===== src/rtl/ntt_stage_scheduler_pkg.sv =====
// Shared types and helpers for the NTT stage scheduler.
// BF_LAT_DEF follows the butterfly's reducer/multiplier depths.
package ntt_stage_scheduler_pkg;

  localparam int MODRED_DELAY_DEF = 2;
  localparam int INTMUL_DELAY_DEF = 1;
  localparam int BF_LAT_DEF       = MODRED_DELAY_DEF + INTMUL_DELAY_DEF + 1;

  localparam int LOG_N_DEF = 8;

  typedef enum logic [1:0] {
    ST_IDLE  = 2'd0,
    ST_RUN   = 2'd1,
    ST_DRAIN = 2'd2,
    ST_DONE  = 2'd3
  } sched_state_e;

  // Issue-to-writeback delay: one cycle of RAM read plus the butterfly.
  function automatic int sched_delay(input int bf_lat);
    return bf_lat + 1;
  endfunction

endpackage


===== src/rtl/ntt_stage_scheduler_if.sv =====
// Control/address bus between the NTT stage scheduler and the
// coefficient RAM, twiddle ROM and dit_butterfly.
// NTT_SCHED_STALL_EN adds the stall input.
interface ntt_stage_scheduler_if #(
  parameter int LOG_N = 8
);
`ifdef NTT_SCHED_STALL_EN
  logic               stall;
`endif
  logic               start;
  logic               busy;
  logic               done;
  logic [LOG_N-1:0]   stage;
  logic               rd_en;
  logic [LOG_N-1:0]   rd_addr_a;
  logic [LOG_N-1:0]   rd_addr_b;
  logic [LOG_N-2:0]   tw_addr;
  logic               bf_mode;
  logic               wr_en;
  logic [LOG_N-1:0]   wr_addr_a;
  logic [LOG_N-1:0]   wr_addr_b;

  modport master (
`ifdef NTT_SCHED_STALL_EN
    input  stall,
`endif
    input  start,
    output busy, done, stage, rd_en, rd_addr_a, rd_addr_b, tw_addr,
           bf_mode, wr_en, wr_addr_a, wr_addr_b
  );

  modport slave (
`ifdef NTT_SCHED_STALL_EN
    output stall,
`endif
    output start,
    input  busy, done, stage, rd_en, rd_addr_a, rd_addr_b, tw_addr,
           bf_mode, wr_en, wr_addr_a, wr_addr_b
  );
endinterface


===== src/rtl/ntt_stage_scheduler_addr_delay_line.sv =====
// Fixed-depth shift register carrying {rd_en, addr_a, addr_b} forward so the
// write-back strobe/addresses line up with the butterfly outputs.
module ntt_stage_scheduler_addr_delay_line #(
  parameter int W     = 17,
  parameter int DEPTH = 5
) (
  input  logic         clk_i,
  input  logic         rst_ni,
  input  logic [W-1:0] d_i,
  output logic [W-1:0] q_o
);
  logic [W-1:0] pipe_q [DEPTH];

  // Shift every cycle; async clear drops any in-flight write-back.
  always_ff @(posedge clk_i or negedge rst_ni) begin
    if (!rst_ni) begin
      for (int i = 0; i < DEPTH; i++) pipe_q[i] <= '0;
    end else begin
      pipe_q[0] <= d_i;
      for (int i = 1; i < DEPTH; i++) pipe_q[i] <= pipe_q[i-1];
    end
  end

  assign q_o = pipe_q[DEPTH-1];
endmodule


===== src/rtl/ntt_stage_scheduler.sv =====
// In-place radix-2 DIT NTT sequencer: one butterfly issue per RUN cycle,
// a DRAIN gap of D cycles between stages to clear the RAW hazard, and
// write-back addresses delayed by D to meet the butterfly outputs.
// Optional feature macro: NTT_SCHED_STALL_EN (adds bus.stall).
module ntt_stage_scheduler
  import ntt_stage_scheduler_pkg::*;
#(
  parameter int LOG_N  = LOG_N_DEF,
  parameter int BF_LAT = BF_LAT_DEF
) (
  input  logic                    clk_i,
  input  logic                    rst_ni,
  ntt_stage_scheduler_if.master   bus
);
  localparam int D     = sched_delay(BF_LAT);
  localparam int CNT_W = (D > 1) ? $clog2(D) : 1;
  localparam int TW_W  = LOG_N - 1;
  localparam logic [LOG_N-1:0] HALF_N     = LOG_N'(1) << (LOG_N - 1);
  localparam logic [LOG_N-1:0] LAST_STAGE = LOG_N'(LOG_N - 1);

  function automatic logic [LOG_N-1:0] f_addr_a(input logic [LOG_N-1:0] s,
                                                input logic [LOG_N-1:0] j);
    logic [LOG_N-1:0] half, k, g;
    half = LOG_N'(1) << s;
    k    = j & (half - LOG_N'(1));
    g    = j >> s;
    return (g << (s + LOG_N'(1))) | k;
  endfunction

  function automatic logic [TW_W-1:0] f_tw(input logic [LOG_N-1:0] s,
                                           input logic [LOG_N-1:0] j);
    logic [LOG_N-1:0] half, k;
    half = LOG_N'(1) << s;
    k    = j & (half - LOG_N'(1));
    return TW_W'(k << (LOG_N'(LOG_N - 1) - s));
  endfunction

  sched_state_e       state_q;
  logic [LOG_N-1:0]   stage_q, j_q;
  logic [CNT_W-1:0]   cnt_q;
  logic               busy_q, done_q, rd_en_q;
  logic [LOG_N-1:0]   rd_addr_a_q, rd_addr_b_q;
  logic [TW_W-1:0]    tw_addr_q;
  logic [LOG_N-1:0]   sel_s_d, sel_j_d, addr_a_d, addr_b_d;
  logic [TW_W-1:0]    tw_d;
  logic               stall_w;

`ifdef NTT_SCHED_STALL_EN
  assign stall_w = bus.stall;
`else
  assign stall_w = 1'b0;
`endif

  // Operand/twiddle addresses of the butterfly that issues on the next edge.
  always_comb begin
    sel_s_d = stage_q;
    sel_j_d = j_q;
    case (state_q)
      ST_IDLE:  begin sel_s_d = '0;                  sel_j_d = '0; end
      ST_DRAIN: begin sel_s_d = stage_q + LOG_N'(1); sel_j_d = '0; end
      default:  ;
    endcase
    addr_a_d = f_addr_a(sel_s_d, sel_j_d);
    addr_b_d = addr_a_d + (LOG_N'(1) << sel_s_d);
    tw_d     = f_tw(sel_s_d, sel_j_d);
  end

  // Stage sequencing FSM with registered strobes and addresses; j_q is the
  // index of the next butterfly still to issue in the current stage.
  always_ff @(posedge clk_i or negedge rst_ni) begin
    if (!rst_ni) begin
      state_q     <= ST_IDLE;
      stage_q     <= '0;
      j_q         <= '0;
      cnt_q       <= '0;
      busy_q      <= 1'b0;
      done_q      <= 1'b0;
      rd_en_q     <= 1'b0;
      rd_addr_a_q <= '0;
      rd_addr_b_q <= '0;
      tw_addr_q   <= '0;
    end else begin
      done_q <= 1'b0;
      case (state_q)
        ST_IDLE: begin
          if (bus.start) begin
            state_q     <= ST_RUN;
            busy_q      <= 1'b1;
            stage_q     <= '0;
            j_q         <= LOG_N'(1);
            rd_en_q     <= 1'b1;
            rd_addr_a_q <= addr_a_d;
            rd_addr_b_q <= addr_b_d;
            tw_addr_q   <= tw_d;
          end
        end
        ST_RUN: begin
          if (j_q == HALF_N) begin
            state_q <= ST_DRAIN;
            rd_en_q <= 1'b0;
            cnt_q   <= '0;
          end else if (stall_w) begin
            rd_en_q <= 1'b0;
          end else begin
            j_q         <= j_q + LOG_N'(1);
            rd_en_q     <= 1'b1;
            rd_addr_a_q <= addr_a_d;
            rd_addr_b_q <= addr_b_d;
            tw_addr_q   <= tw_d;
          end
        end
        ST_DRAIN: begin
          if (cnt_q == CNT_W'(D - 1)) begin
            if (stage_q == LAST_STAGE) begin
              state_q <= ST_DONE;
              busy_q  <= 1'b0;
              done_q  <= 1'b1;
            end else begin
              state_q     <= ST_RUN;
              stage_q     <= stage_q + LOG_N'(1);
              j_q         <= LOG_N'(1);
              rd_en_q     <= 1'b1;
              rd_addr_a_q <= addr_a_d;
              rd_addr_b_q <= addr_b_d;
              tw_addr_q   <= tw_d;
            end
          end else begin
            cnt_q <= cnt_q + CNT_W'(1);
          end
        end
        ST_DONE: state_q <= ST_IDLE;
        default: state_q <= ST_IDLE;
      endcase
    end
  end

  ntt_stage_scheduler_addr_delay_line #(
    .W     (1 + 2 * LOG_N),
    .DEPTH (D)
  ) u_wb_delay (
    .clk_i  (clk_i),
    .rst_ni (rst_ni),
    .d_i    ({rd_en_q, rd_addr_a_q, rd_addr_b_q}),
    .q_o    ({bus.wr_en, bus.wr_addr_a, bus.wr_addr_b})
  );

  assign bus.busy      = busy_q;
  assign bus.done      = done_q;
  assign bus.stage     = stage_q;
  assign bus.rd_en     = rd_en_q;
  assign bus.rd_addr_a = rd_addr_a_q;
  assign bus.rd_addr_b = rd_addr_b_q;
  assign bus.tw_addr   = tw_addr_q;
  assign bus.bf_mode   = 1'b0;
endmodule

===== src/flat_wrapper.sv =====
// flat-port wrapper written by rule: the top's interface ports become plain ports
module ntt_stage_scheduler_flat import ntt_stage_scheduler_pkg::*;
#(
  parameter int LOG_N  = LOG_N_DEF,
  parameter int BF_LAT = BF_LAT_DEF
)
  (clk_i, rst_ni, bus_start, bus_busy, bus_done, bus_stage, bus_rd_en, bus_rd_addr_a, bus_rd_addr_b, bus_tw_addr, bus_bf_mode, bus_wr_en, bus_wr_addr_a, bus_wr_addr_b);
  ntt_stage_scheduler_if #(.LOG_N(LOG_N)) bus_i ();
  input  logic clk_i;
  input  logic rst_ni;
  input wire logic [$bits(bus_i.start)-1:0] bus_start;
  output wire logic [$bits(bus_i.busy)-1:0] bus_busy;
  output wire logic [$bits(bus_i.done)-1:0] bus_done;
  output wire logic [$bits(bus_i.stage)-1:0] bus_stage;
  output wire logic [$bits(bus_i.rd_en)-1:0] bus_rd_en;
  output wire logic [$bits(bus_i.rd_addr_a)-1:0] bus_rd_addr_a;
  output wire logic [$bits(bus_i.rd_addr_b)-1:0] bus_rd_addr_b;
  output wire logic [$bits(bus_i.tw_addr)-1:0] bus_tw_addr;
  output wire logic [$bits(bus_i.bf_mode)-1:0] bus_bf_mode;
  output wire logic [$bits(bus_i.wr_en)-1:0] bus_wr_en;
  output wire logic [$bits(bus_i.wr_addr_a)-1:0] bus_wr_addr_a;
  output wire logic [$bits(bus_i.wr_addr_b)-1:0] bus_wr_addr_b;
  assign bus_i.start = bus_start;
  assign bus_busy = bus_i.busy;
  assign bus_done = bus_i.done;
  assign bus_stage = bus_i.stage;
  assign bus_rd_en = bus_i.rd_en;
  assign bus_rd_addr_a = bus_i.rd_addr_a;
  assign bus_rd_addr_b = bus_i.rd_addr_b;
  assign bus_tw_addr = bus_i.tw_addr;
  assign bus_bf_mode = bus_i.bf_mode;
  assign bus_wr_en = bus_i.wr_en;
  assign bus_wr_addr_a = bus_i.wr_addr_a;
  assign bus_wr_addr_b = bus_i.wr_addr_b;
  ntt_stage_scheduler #(.LOG_N(LOG_N), .BF_LAT(BF_LAT)) u_core (.clk_i(clk_i), .rst_ni(rst_ni), .bus(bus_i));
endmodule

===== config.mk =====
export PLATFORM = ihp-sg13g2
export DESIGN_NAME = ntt_stage_scheduler_flat
export DESIGN_NICKNAME = d
export VERILOG_FILES = /design/src/rtl/ntt_stage_scheduler_pkg.sv /design/src/rtl/ntt_stage_scheduler_if.sv /design/src/rtl/ntt_stage_scheduler_addr_delay_line.sv /design/src/rtl/ntt_stage_scheduler.sv /design/src/flat_wrapper.sv
export SDC_FILE = /design/constraint.sdc
export NUM_CORES = 1
export LEC_CHECK = 0
export ABC_CLOCK_PERIOD_IN_PS = 1300
export BUFFER_PORTS_ARGS = -buffer_cell sg13g2_buf_2
export CORE_ASPECT_RATIO = 0.5
export CORE_MARGIN = 25
export CORE_UTILIZATION = 30
export DETAILED_ROUTE_END_ITERATION = 12
export MAX_ROUTING_LAYER = Metal4
export SKIP_CTS_REPAIR_TIMING = 1
export SYNTH_ARGS = -nofsm -noshare
export SYNTH_HDL_FRONTEND = slang
export SYNTH_SLANG_ARGS = --single-unit
export TNS_END_PERCENT = 1

===== constraint.sdc =====
create_clock -name clk_i -period 1.3 [get_ports clk_i]
set_input_delay 0.065 -clock clk_i [delete_from_list [all_inputs] [get_ports clk_i]]
set_output_delay 0.065 -clock clk_i [all_outputs]
set_load 0.02 [all_outputs]

Word level (Yosys, flattened, before mapping)
Cells that the tools add are included.

storage, ports and cells
  bits in registers = 132
  input bits = 3
  output and inout bits = 52
  logic and storage cells = 97

operators by class
  $add $sub $neg = 7
  equal/unequal tests = 13
  shift operators = 4
  multiplexer cells = 45
  bitwise operators = 2
  reduce and logical (&&, ||, !) cells = 11

operators by type and width
  kind                                                  count
  two-way mux 8 bit                                     16
  one-hot mux 8 bit (3 select lines)                    3
  one-hot mux 8 bit (2 select lines)                    2
  two-way mux 7 bit                                     4
  adder 8 x 1 -> 8 bit (second input constant)          3
  one-hot mux 7 bit (3 select lines)                    1
  AND reduction 4 bit                                   3
  two-way mux 1 bit                                     9
  adder 8 bit                                           1
  AND 8 bit                                             1
  equality test 8 x 3 -> 1 bit (second input constant)  1
  equality test 8 bit (second input constant)           1
  two-way mux 2 bit                                     4
  != test 2 bit (second input constant)                 4
  bitwise OR 8 bit                                      1
  one-hot mux 2 bit (4 select lines)                    1
  << shifter 1 x 8 -> 8 bit (first input constant)      1
  << shifter 8 x 8 -> 7 bit                             1
  << shifter 8 x 8 -> 8 bit                             1
  right shift 8 x 8 -> 8 bit                            1
  subtractor 3 x 8 -> 8 bit (first input constant)      1
  subtractor 8 x 1 -> 8 bit (second input constant)     1
  two-way mux 3 bit                                     2
  != test 2 x 1 -> 1 bit (second input constant)        3
  13 further kinds                                      16

Depth between registers and ports, before layout
Gate-level depths: netlist of the first run.

  depth in word-level cells = 10
  mapped depth = 11

Hierarchy
Synthesis of the first run repeated with hierarchy kept, for this count alone.

second synthesis, totals
  cells, all modules = 569
  area total of the unflattened synthesis = 10,691.3 um^2

modules (own cells, without submodules)
  module                               times used  cells an instance  area an instance (um^2)
  ntt_stage_scheduler                  1           467                6,403.9
  ntt_stage_scheduler_addr_delay_line  1           102                4,287.4

Worst setup path before layout of the first run
Ideal clock, no wire load.

  path kind = register to register
  start point = register u_core.stage_q[0], in the netlist u_core.bus.stage[0]
  end point = register u_core.rd_addr_b_q[4], in the netlist u_core.bus.rd_addr_b[4]
  arrival time = 1.363 ns
  required time = 1.171 ns
  setup slack = -0.193 ns
  cell stages (with the launch flop) = 9
  buffers on the path = 2
  period minus slack after synthesis = 1.493 ns
  cell sequence = dfrbpq_1 buf_8 buf_2 nand4_1 a221oi_1 a21oi_1 a221oi_1 nor4_1 nor3_1

on the way
  word-level cells in the longest chain between the ends = 10
  elaborated cells on any way between the ends = 18
  those cells by class = 4 x add/sub; 2 x eq/ne; 3 x shift; 6 x mux; 2 x bitwise; 1 x reduce/logical

RTL lines
  element                                                                        line                        source
  start: declaration                                                             ntt_stage_scheduler.sv:39   logic [LOG_N-1:0] stage_q, j_q;
  start signal: assignment                                                       ntt_stage_scheduler.sv:120  stage_q <= stage_q + LOG_N'(1);
  parallel branches: the longest is 10 deep, another holds adder 8 x 1 -> 8 bit  --
  end signal: assignment                                                         ntt_stage_scheduler.sv:93   rd_addr_b_q <= addr_b_d;
  end signal: assignment                                                         ntt_stage_scheduler.sv:108  rd_addr_b_q <= addr_b_d;
  end signal: assignment                                                         ntt_stage_scheduler.sv:124  rd_addr_b_q <= addr_b_d;
  end: declaration                                                               ntt_stage_scheduler.sv:42   logic [LOG_N-1:0] rd_addr_a_q, rd_addr_b_q;

Several ways; the timed one is not identified. The select of a mux whose other input is x is not followed.
A chain may end at the register's enable or synchronous reset.

Final worst setup path of the first run
  start point = register u_core.stage_q[1], in the netlist u_core.bus.stage[1]
  end point = register u_core.tw_addr_q[5], in the netlist u_core.bus.tw_addr[5]

on the way
  word-level cells in the longest chain between the ends = 9
  elaborated cells on any way between the ends = 15
  those cells by class = 3 x add/sub; 2 x eq/ne; 2 x shift; 6 x mux; 1 x bitwise; 1 x reduce/logical

RTL lines
  element                             line                        source
  adder 8 x 1 -> 8 bit                ntt_stage_scheduler.sv:60   ST_DRAIN: begin sel_s_d = stage_q + LOG_N'(1); sel_j_d = '0; end
  one-hot mux 8 bit (2 select lines)  ntt_stage_scheduler.sv:58   case (state_q)
  << shifter 1 x 8 -> 8 bit           ntt_stage_scheduler.sv:33   half = LOG_N'(1) << s;
  subtractor 8 x 1 -> 8 bit           ntt_stage_scheduler.sv:34   k = j & (half - LOG_N'(1));
  AND 8 bit                           ntt_stage_scheduler.sv:34
  << shifter 8 x 8 -> 7 bit           ntt_stage_scheduler.sv:35   return TW_W'(k << (LOG_N'(LOG_N - 1) - s));
  two-way mux 7 bit                   ntt_stage_scheduler.sv:114  if (stage_q == LAST_STAGE) begin
  two-way mux 7 bit                   ntt_stage_scheduler.sv:113  if (cnt_q == CNT_W'(D - 1)) begin
  one-hot mux 7 bit (3 select lines)  ntt_stage_scheduler.sv:84   case (state_q)
  end signal: assignment              ntt_stage_scheduler.sv:94   tw_addr_q <= tw_d;
  end signal: assignment              ntt_stage_scheduler.sv:109  tw_addr_q <= tw_d;
  end signal: assignment              ntt_stage_scheduler.sv:125  tw_addr_q <= tw_d;
  end: declaration                    ntt_stage_scheduler.sv:43   logic [TW_W-1:0] tw_addr_q;

Several ways; a longest one is shown, not always the timed one. The select of a mux whose other input is x is not followed.

==> impl_summary.md, run 1 <==
Status
The flow ran to the end, but the final reports show violations. The final reports fail on fanout limit, setup timing.

Placed design
The number of placed cells counting well taps is 793. The routability congestion estimate from global placement is 0.659. Port buffering added 53 buffers. The setup slack at placement is -237 ps.

The HPWL after detailed placement is 16800 microns.

Setup path
The worst register-to-register path ends at u_core.bus.tw_addr[5]. Grouping stages by cell kind, the critical path spends the most delay in compound AO/OA/AOI/OAI gates. The worst register-to-register path begins at u_core.bus.stage[1].

Walking the worst path, the cells encountered are nand4_1, buf_2, buf_1, a21oi_1, a21o_2, o21ai_1, buf_1, buf_1, nand3_1, a21o_1, nand3_1. The slack of the worst reg-to-reg path is -230 ps. The critical path capture point type is a flip-flop.

STA puts the critical path data required time at 1540 ps. Among all stages on the critical path, the largest delay is contributed by sg13g2_dfrbpq_2. The combined buffer and inverter count along the critical path is 4. The worst setup path is launched from a flip-flop. The critical path is of the flip-flop to flip-flop type.

Measured in cells, the most critical reg-to-reg path has a length of 11. The data arrival time at the worst-slack endpoint is 1780 ps. The cell seen most often among critical-path stages is sg13g2_buf_1. The maximum fanout along the worst path is 8.

On the worst path, the slowest cell contributes a delay of 220 ps.

STA
The post-layout worst setup margin is -233 ps. The total count of max-transition violations in the final report was 0. The tightest hold margin is 186 ps.

At the pin with the least slew margin, the transition time is 298 ps. In this run the tightest slew margin relative to its limit is 88.1%. The smallest clock period supported by the final layout is computed as 1530 ps. Summed over all failing endpoints, the final setup total negative slack is -4740 ps. Setup repair after global routing could not meet its margin everywhere.

Setup violations remaining at the end of the flow were counted as 36. The number of failing hold endpoints at the final stage came to 0. On the final layout, the worst clock skew is 5.90 ps. The max-fanout violation count is 1.

The worst path uses 118% of the clock period. The achievable frequency is 0.652 GHz.

Synth
The synthesized netlist occupies a cell area of 0.0108 sq mm. The count of unique library cells instantiated by Yosys is 36. The warning count from the yosys run is 1. The synthesized area per cell is 18.5 sq um.

Synthesis inferred 132 register bits. The number of instances in the synthesized netlist is 586. The net count of the mapped netlist is 589.

The sequential share of the synthesized area is 59.6%.

Cells and area
Compared with the post-synthesis result, the final layout area differs by 31.5%. The post-route netlist has 21.4% of its cells at a drive strength greater than 1. The final net count is 857. For this run, the number of standard cells in the final layout without fillers is 857. The library cells used most frequently in the layout, excluding fill and tap cells, are sg13g2_buf_1, sg13g2_dfrbpq_1, sg13g2_buf_2. The utilization after layout is 40.2%.

The final-layout fill cell count is 2135. The leading cell type in the layout, fill and taps excluded is sg13g2_buf_1. The number of antenna diodes in the final layout is 0.

Global routing
The pin count of the biggest net entering global routing is 17. The via count of the first global-routing pass is 5278. The first-pass GRT wire length is 35100 microns.

After global routing the overflow that remains totals 0. Global routing consumed, over all layers together, 6.88% of the routing resources. The number of antenna violations at the first check in global routing is 0.

Flow run
The number of max-capacitance violations reported is 0.

Route
The detailed router put a total of 12000 microns of wire on Metal2. In this run, the number of DRC markers left after iteration 0 of detailed routing was 321. Using the TritonRoute via totals, the vias-per-cell ratio works out to 6.08. The Metal4 wire length is 938 microns. The detail route stage leaves a number of antenna-violating nets equal to 0.

The sum of routed wire length over all layers is 22000 microns. Before antenna repair, the detailed router went through 5 iterations. The Metal3 wire length is 9100 microns. The number of design rule violations left after detail routing is 0. The number of vias after detailed routing is 5207. Dividing the detail-routed wire length by the instance count gives 25.7 microns.

CTS
The tree is rooted in a sg13g2_buf_8. In this run the deepest clock path goes through 3 buffers. The CTS H-tree depth is 5. The TritonCTS clock tree is built. The tree built by TritonCTS fans out to 132 sinks.

The clock latency of the later-clocked register in the worst-skew pair is 360 ps. After clock tree synthesis, the clock-pin slew on the worst setup and hold paths is 30 ps. The number of buffers created by CTS is 49.

Min path
The path class of the tightest hold or removal check is flip-flop to flip-flop. For hold timing, the worst endpoint is u_core.u_wb_delay.pipe_q[34]. The instance count along the most critical hold path is 0. The critical hold path startpoint is u_core.u_wb_delay.pipe_q[51].

Die
The total area inside the core boundary comes to 0.0355 sq mm. The die footprint is 0.0588 sq mm. The I/O pin count is 55. The die is 319 microns wide. During tapcell insertion the tool placed 0 well taps. The effective utilization at floorplan is 30.6%.

From bottom edge to top edge, the die measures 184 microns. The initialized floorplan defines 35 standard-cell rows.

Power and ir drop
The analysis attributes to cell leakage a power of 1.43 uW. The power density normalized to cell area is 733 mW/mm^2. Across the VDD grid, the largest voltage drop is 15500 uV.
-- sequential cells by signal, summed over array words and instances, names as in the netlist --
register / count
u_core.bus.done: 1
u_core.u_wb_delay.q_o: 17
u_core.bus.busy: 1
u_core.bus.rd_en: 1
u_core.bus.stage: 8
u_core.u_wb_delay.pipe_q: 68
u_core.bus.tw_addr: 7
u_core.j_q: 8
u_core.bus.rd_addr_a: 8
u_core.bus.rd_addr_b: 8
u_core.state_q: 2
u_core.cnt_q: 3
-- per-layer routing --
metal	global-route usage, %	part of all wire (%)	up-vias
Metal3	7.42	41	150
Metal4	0.184	4.3	0
Metal1	-	-	2675
Metal5	-	0	-
Metal2	12.9	54	2382
-- cell type report --
type | instances | area, sq um | share of cell area [%]
Sequential cell | 132 | 6480 | 45.4
Multi-Input combinational cell | 356 | 3660 | 25.7
Timing Repair Buffer | 282 | 2410 | 16.9
Clock buffer | 50 | 1510 | 10.6
Inverter | 32 | 176 | 1.23
Clock inverter | 4 | 21.8 | 0.153
Tie cell | 1 | 7.26 | 0.0509
-- where the power goes --
group | total [uW] | switching [uW] | internal, uW
combinational | 81.0 | 59.0 | 21.8
sequential | 5260 | 0 | 5260
clock | 5110 | 1450 | 3660
-- per-stage QoR --
step / area [sq um] / power, uW
6_report: 14300 / 10500
5_1_grt: 14300 / 10700
4_1_cts: 14000 / 10500
3_5_place_dp: 12500 / 5380
3_3_place_gp: 12500 / 5370
2_1_floorplan: 10900 / 5300
-- cells by family (layout without fill, tap and decap cells) --
family	Yosys count	after routing	synth area share [%]
DFF	132	132	59.6
buffers and inverters	97	368	7.36
and+or+nand+nor	215	215	18.4
AOI/OAI and AO/OA	123	123	11.6
other	1	1	0.0669
xor gates and xnor gates	2	2	0.268
muxes	16	16	2.68
-- synth_stat cells, drive strengths merged --
library cell,n,area [sq um]
nand2b,11,99.8
a221oi,9,131
nand3,30,272
and4,5,72.6
mux2,16,290
nand4,17,185
a21oi,36,332
and3,5,63.5
and2,18,163
a22oi,22,239
nor2b,11,103
or2,7,63.5
a21o,13,165
or4,1,14.5
xnor2,2,29.0
o21ai,43,390
dfrbpq,132,6470
nand2,38,276
inv,32,174
or3,5,65.3
nor4,8,109
nand3b,5,63.5
nor2,33,243
nor3,21,205
tielo,1,7.26
buf,65,624
-- worst max-delay path by stage --
stage | startpoint | end | slack (ps) | depth (start not counted)
floorplan | u_core.bus.stage[0] | u_core.bus.rd_addr_b[4] | -140 | 8
global placement | u_core.bus.stage[2] | u_core.bus.rd_addr_b[7] | -270 | 10
detailed placement | u_core.bus.stage[2] | u_core.bus.rd_addr_b[5] | -240 | 8
CTS | u_core.bus.stage[2] | u_core.bus.rd_addr_b[5] | -250 | 8
global route | u_core.bus.stage[6] | u_core.bus.rd_addr_b[4] | -360 | 8
finish | u_core.bus.stage[1] | u_core.bus.tw_addr[5] | -230 | 11
-- worst register-to-register path: cells and delay by family (launching register included) --
family | cells | stage delay, ps
compound gates | 4 | 620
buf+inv | 4 | 400
flops | 1 | 220
simple gates | 3 | 190
No activity file was read; power rests on OpenSTA's default activity.
==> inputs of run 2 (changes only) <==
Settings changed: CTS_BUF_LIST set to sg13g2_buf_2 sg13g2_buf_4 sg13g2_buf_8.
==> run 2 against run 1 <==
Against the previous run:
- setup slack got worse by 42 ps
- critical path type unchanged
- sequential power barely moved
- total power fell by 9.9%
- routed wire length rose by 0.58%
- clock skew rose by 14 ps
- the run still ends with fanout limit, setup timing unresolved
- fmax fell by 2.7%
- global-route usage barely moved
==> impl_summary.md, run 2 (synthesis results as in run 1) <==
STA
The post-layout worst setup margin is -275 ps (was -233 ps). The max-fanout violation count is 1 (unchanged). The achievable frequency was 0.635 GHz (was 0.652 GHz). The final critical-path required period is 1570 ps (was 1530 ps). The final period utilization is 121% (was 118%). Setup repair after global routing missed its margin: yes (unchanged). The setup TNS is -4650 ps (was -4740 ps). The total of endpoints with negative setup slack in the final report came to 37 (was 36).

The total count of max-transition violations in the final report came to 0 (unchanged). The transition time of the tightest slew-check pin is 322 ps (was 298 ps). The number of failing hold endpoints at the final stage was 0 (unchanged). The tightest hold margin is 62.2 ps (was 186 ps). The headroom to the max-slew limit is 87.2% (was 88.1%).

The worst clock skew is 19.5 ps (was 5.90 ps).

Power and ir drop
The maximum vdd ir drop came to 6870 uV (was 15500 uV). The leakage power total was 1.44 uW (was 1.43 uW). The total power of the final layout is 9420 uW (was 10500 uW). The power density normalized to cell area is 676 mW/mm^2 (was 733 mW/mm^2).

Placed design
The routability congestion estimate from global placement is 0.659 (unchanged). The number of placed cells counting well taps came to 793 (unchanged). The HPWL after detailed placement is 16800 microns (unchanged). The count of buffers from port buffering is 53 (unchanged).

Route
The post-route antenna net violation count was 0 (unchanged). The number of vias after detailed routing is 5206 (was 5207). The number of design rule violations left after detail routing was 0 (unchanged). The number of iterations in the first detailed-routing pass was 5 (unchanged). The routed wirelength normalized by instance count is 25.8 microns (was 25.7 microns). The via count normalized by instance count came to 6.05 (was 6.08). The sum of routed wire length over all layers is 22200 microns (was 22000 microns). The detailed router's first-iteration violation count is 424 (was 321).

CTS
The CTS H-tree depth is 5 (unchanged). The CTS root buffer was sg13g2_buf_8 (unchanged). The number of buffers created by CTS was 49 (unchanged).

The clock-pin slew on the worst setup and hold paths came to 30 ps (about the same). The clock net sink count is 132 (unchanged). The TritonCTS clock tree was built (unchanged). The clock latency of the later-clocked register in the worst-skew pair is 310 ps (was 360 ps).

The worst-case clock buffer depth came to 3 (unchanged).

Cells and area
The count of antenna diodes in the layout is 0 (unchanged). The share of final-layout standard cells stronger than drive strength 1 is 22.0% (was 21.4%). The most flop-heavy register was u_core.u_wb_delay.pipe_q (unchanged). The storage element area is 0.00648 sq mm (about the same). The flip-flop count of the largest register, all copies and words added was 68 (unchanged).

The area of combinational cells with multiple inputs is 0.00366 sq mm (about the same). Most used cells in the layout excluding fill and tap cells: sg13g2_buf_1, sg13g2_dfrbpq_1, sg13g2_buf_2 (unchanged). The leading cell type in the layout, fill and taps excluded is sg13g2_buf_1 (unchanged). The final net count is 860 (was 857). The utilization after layout is 39.2% (was 40.2%). The final cell count without fillers is 860 (was 857). The layout-stage area growth over the synthesis result is 28.4% (was 31.5%). The final-layout fill cell count came to 2173 (was 2135).

Global routing
The first-pass GRT wire length is 35200 microns (was 35100 microns). The total routing usage reported by global routing is 6.91% (was 6.88%). The via count of the first global-routing pass is 5280 (was 5278). The total congestion overflow after global routing came to 0 (unchanged).

The number of antenna violations at the first check in global routing is 0 (unchanged). The pin count of the biggest net entering global routing is 17 (unchanged).

Die
The I/O pin count came to 55 (unchanged). The die span in y is 184 microns (unchanged). The number of rows created at floorplan came to 35 (unchanged). The effective utilization at floorplan is 30.6% (unchanged). The placeable core region is 0.0355 sq mm (unchanged). The floorplan die width is 319 microns (unchanged). The well-tap cell count was 0 (unchanged).

The die footprint is 0.0588 sq mm (unchanged).

Setup path
The critical path capture point type is a flip-flop (unchanged). The startpoint type of the worst setup path is a flip-flop (unchanged). The data required time at the worst endpoint came to 1480 ps (was 1540 ps). The classification of the worst setup path is flip-flop to flip-flop (unchanged). The data arrival time at the worst-slack endpoint is 1760 ps (was 1780 ps). The maximum fanout along the worst path is 8 (unchanged).

Flow run
The number of max-capacitance violations reported is 0 (unchanged).

Min path
The type of the most critical hold path was input port to asynchronous set/reset pin (was flip-flop to flip-flop).

Status
Violations in the final reports: fanout limit, setup timing (unchanged). Result of the run: complete, but fails checks (unchanged).
[run 2: cell type report]
cell class / instances / share of cell area (%)
Sequential cell: 132 / 46.5
Clock buffer: 50 / 8.36
Tie cell: 1 / 0.0521
Inverter: 32 / 1.26
Clock inverter: 4 / 0.156
Multi-Input combinational cell: 356 / 26.3
Timing Repair Buffer: 285 / 17.4
[run 2: report_power, final]
part	switching, uW	internal [uW]
Sequential	0	5260
Clock	1300	2770
Combinational	58.6	20.2
[run 2: worst max-delay path, stage by stage (launching register included)]
cell,delay (ps)
sg13g2_dfrbpq_2,230
sg13g2_buf_2,140
sg13g2_nand4_1,160
sg13g2_buf_1,110
sg13g2_a221oi_1,190
sg13g2_buf_1,130
sg13g2_nand3b_1,140
sg13g2_buf_1,100
sg13g2_a21oi_1,70
sg13g2_o21ai_1,90
sg13g2_a22oi_1,70
[run 2: worst paths after layout]
path                                                   start                           end  slack [ps]  depth (start not counted)
worst min register to register  u_core.u_wb_delay.pipe_q[78]  u_core.u_wb_delay.pipe_q[61]         190                          0
min in group clk_i              u_core.u_wb_delay.pipe_q[78]  u_core.u_wb_delay.pipe_q[61]         190                          0
worst max register to register           u_core.bus.stage[0]       u_core.bus.rd_addr_b[5]        -270                         10
worst max-delay path                     u_core.bus.stage[0]       u_core.bus.rd_addr_b[5]        -270                         10
max in group asynchronous                             rst_ni  u_core.u_wb_delay.pipe_q[77]         860                          3
worst min-delay path                                  rst_ni  u_core.u_wb_delay.pipe_q[84]          60                          2
[run 2: stage by stage]
step | setup slack, ps | instance area [sq um]
after CTS | -248 | 13700
after global placement | -267 | 12500
after detailed placement | -237 | 12500
final | -275 | 13900
after global routing | -370 | 13900
after floorplan | -142 | 10900
[run 2: per-layer routing]
metal	up-vias	wire length (microns)	global-route usage, %
Metal1	2680	-	-
Metal2	2354	12100	13.0
Metal3	172	9060	7.47
Metal4	0	984	0.118
Metal5	-	0	-
==> inputs of run 3 (changes only) <==
Settings changed: CORE_UTILIZATION 30 to 35, GPL_TIMING_DRIVEN set to 0.
==> run 3 against run 2 <==
Against the previous run:
- the run still ends with fanout limit, setup timing unresolved
- total power barely moved
- cell count fell by 9.0%
- first-iteration DRC count rose by 16%
- sequential cell count unchanged
- critical path depth rose by 1
- utilization grew 6.9 points
- clock-buffer cell count unchanged
- critical endpoint unchanged
==> impl_summary.md, run 3 (synthesis results as in run 1) <==
Die
The well-tap cell count is 0 (unchanged). The placeable core region is 0.0300 sq mm (was 0.0355 sq mm). The number of rows created at floorplan is 32 (was 35). The die footprint is 0.0522 sq mm (was 0.0588 sq mm). The floorplan die width is 299 microns (was 319 microns). The effective utilization at floorplan is 36.1% (was 30.6%). The die span in y is 174 microns (was 184 microns). The I/O pin count is 55 (unchanged).

Power and ir drop
The internal portion of total power is 8050 uW (about the same). The part of the total power dissipated in the clock network is 43.3% (about the same). The register share of total power is 55.9% (about the same). The switching share of total power is 14.5% (was 14.4%). The power spent charging and discharging nets came to 1360 uW (about the same). The maximum vdd ir drop is 9330 uV (was 6870 uV).

The power density normalized to cell area was 679 mW/mm^2 (was 676 mW/mm^2). The combinational share of power was 0.8% (about the same). The leakage power total came to 1.12 uW (was 1.44 uW).

STA
The total of endpoints with negative setup slack in the final report is 34 (was 37). Setup repair after global routing missed its margin: yes (unchanged). The max-fanout violation count was 1 (unchanged). The final critical-path required period is 1770 ps (was 1570 ps). The setup TNS is -8260 ps (was -4650 ps). The headroom to the max-slew limit is 81.8% (was 87.2%). The worst clock skew is 10.4 ps (was 19.5 ps). The total count of max-transition violations in the final report came to 0 (unchanged). The final period utilization came to 136% (was 121%). The transition time of the tightest slew-check pin was 457 ps (was 322 ps). The number of failing hold endpoints at the final stage was 0 (unchanged). The achievable frequency was 0.566 GHz (was 0.635 GHz).

The post-layout worst setup margin came to -468 ps (was -275 ps).

Placed design
The area of placed instances is 0.0118 sq mm (was 0.0125 sq mm). The count of buffers from port buffering is 53 (unchanged). The routability congestion estimate from global placement came to 0.655 (was 0.659). The HPWL after detailed placement is 16500 microns (was 16800 microns). The setup slack at placement came to -923 ps (was -237 ps).

Route
The number of design rule violations left after detail routing is 0 (unchanged). The detailed router's first-iteration violation count was 492 (was 424). The via count normalized by instance count is 6.58 (was 6.05). The number of vias after detailed routing is 5151 (was 5206).

The sum of routed wire length over all layers was 23200 microns (was 22200 microns). The post-route antenna net violation count is 0 (unchanged). The routed wirelength normalized by instance count came to 29.6 microns (was 25.8 microns). The number of iterations in the first detailed-routing pass came to 5 (unchanged).

Global routing
The first-pass GRT wire length is 33900 microns (was 35200 microns). The pin count of the biggest net entering global routing is 17 (unchanged). The number of antenna violations at the first check in global routing is 0 (unchanged). The total routing usage reported by global routing is 7.64% (was 6.91%). The total congestion overflow after global routing came to 0 (unchanged). The via count of the first global-routing pass was 4923 (was 5280).

CTS
The clock latency of the later-clocked register in the worst-skew pair was 300 ps (was 310 ps). The CTS root buffer is sg13g2_buf_8 (unchanged). The number of buffers created by CTS is 49 (unchanged). The TritonCTS clock tree is built (unchanged). The worst-case clock buffer depth is 3 (unchanged). The clock net sink count came to 132 (unchanged). The CTS H-tree depth came to 5 (unchanged). The clock-pin slew on the worst setup and hold paths is 30 ps (about the same).

Setup path
The data required time at the worst endpoint is 1450 ps (was 1480 ps). The critical path capture point type is a flip-flop (unchanged). The classification of the worst setup path is flip-flop to flip-flop (unchanged). The startpoint type of the worst setup path was a flip-flop (unchanged). The data arrival time at the worst-slack endpoint is 1920 ps (was 1760 ps).

The maximum fanout along the worst path is 8 (unchanged).

Cells and area
The most flop-heavy register is u_core.u_wb_delay.pipe_q (unchanged). Most used cells in the layout excluding fill and tap cells: sg13g2_dfrbpq_1, sg13g2_buf_1, sg13g2_buf_2 (was sg13g2_buf_1, sg13g2_dfrbpq_1, sg13g2_buf_2). The flip-flop count of the largest register, all copies and words added is 68 (unchanged). The utilization after layout is 46.2% (was 39.2%). The final-layout fill cell count is 1721 (was 2173). The count of antenna diodes in the layout was 0 (unchanged). The layout-stage area growth over the synthesis result is 27.8% (was 28.4%). The final instance area is 0.0139 sq mm (about the same). The leading cell type in the layout, fill and taps excluded is sg13g2_dfrbpq_1 (was sg13g2_buf_1). The share of final-layout standard cells stronger than drive strength 1 is 26.7% (was 22.0%).

The final net count is 783 (was 860).

Min path
The type of the most critical hold path is input port to flip-flop (was input port to asynchronous set/reset pin).

Status
Violations in the final reports: fanout limit, setup timing (unchanged). Result of the run: complete, but fails checks (unchanged).

Flow run
The number of max-capacitance violations reported is 0 (unchanged).
[run 3: cell types whose count changed in the layout (fill, tap and decap cells not counted), sizes merged]
cell | previous run | this run
dlygate4sd3 | 1 | 0
buf | 334 | 258
[run 3: area by class of cell]
| class | count | area, sq um | share of cell area (%) |
|---|---|---|---|
| clock buffers | 50 | 1160 | 8.40 |
| repair buffers | 147 | 1580 | 11.4 |
| inverters | 32 | 180 | 1.30 |
| tie cells | 1 | 7.26 | 0.0524 |
| multi-input cells | 356 | 3680 | 26.6 |
| clock inverters | 4 | 21.8 | 0.157 |
| flip-flops and latches | 132 | 6480 | 46.7 |
| plain buffers | 61 | 748 | 5.39 |
[run 3: stage by stage]
| stage | power [uW] | hold slack (ps) | instances |
|---|---|---|---|
| after detailed placement | 5370 | 184 | 697 |
| final | 9410 | 9.99 | 783 |
| after global placement | 5370 | 184 | 639 |
| after floorplan | 5300 | 162 | 586 |
| after CTS | 9490 | -10.8 | 751 |
| after global routing | 9680 | 26.2 | 783 |
[run 3: power by group through the flow]
stage	clock network, uW	logic (uW)	registers [uW]
3_3_place_gp	0	54.8	5310
4_1_cts	4160	75.4	5260
3_5_place_dp	0	75.1	5300
5_1_grt	4340	82.4	5260
6_report	4080	71.9	5260
2_1_floorplan	0	3.50	5300
[run 3: worst max-delay path: stages, from the launching register on]
cell             delay, ps
sg13g2_dfrbpq_2        190
sg13g2_buf_8            80
sg13g2_or4_1           230
sg13g2_buf_2           110
sg13g2_and3_2          100
sg13g2_nor3_2          160
sg13g2_buf_1           120
sg13g2_buf_1            80
sg13g2_o21ai_1         100
sg13g2_a221oi_1        240
sg13g2_and2_1          140
sg13g2_a22oi_1          60
[run 3: per-layer routing]
layer	vias to the layer above	global-route usage (%)	wire [microns]
Metal5	-	-	0
Metal3	287	8.49	9390
Metal1	2514	-	-
Metal4	0	0.0247	1630
Metal2	2350	14.2	12100
[run 3: path summary, 6_finish.rpt]
path | slack (ps) | startpoint | cells past startpoint | end
worst min register to register | 180 | u_core.u_wb_delay.pipe_q[74] | 0 | u_core.u_wb_delay.pipe_q[57]
max in group asynchronous | 550 | rst_ni | 5 | u_core.bus.rd_addr_b[1]
worst max register to register | -470 | u_core.bus.stage[5] | 11 | u_core.bus.rd_addr_b[5]
worst min-delay path | 10 | bus_start | 3 | u_core.bus.busy
worst max-delay path | -470 | u_core.bus.stage[5] | 11 | u_core.bus.rd_addr_b[5]
min in group asynchronous | 90 | rst_ni | 2 | u_core.u_wb_delay.q_o[7]
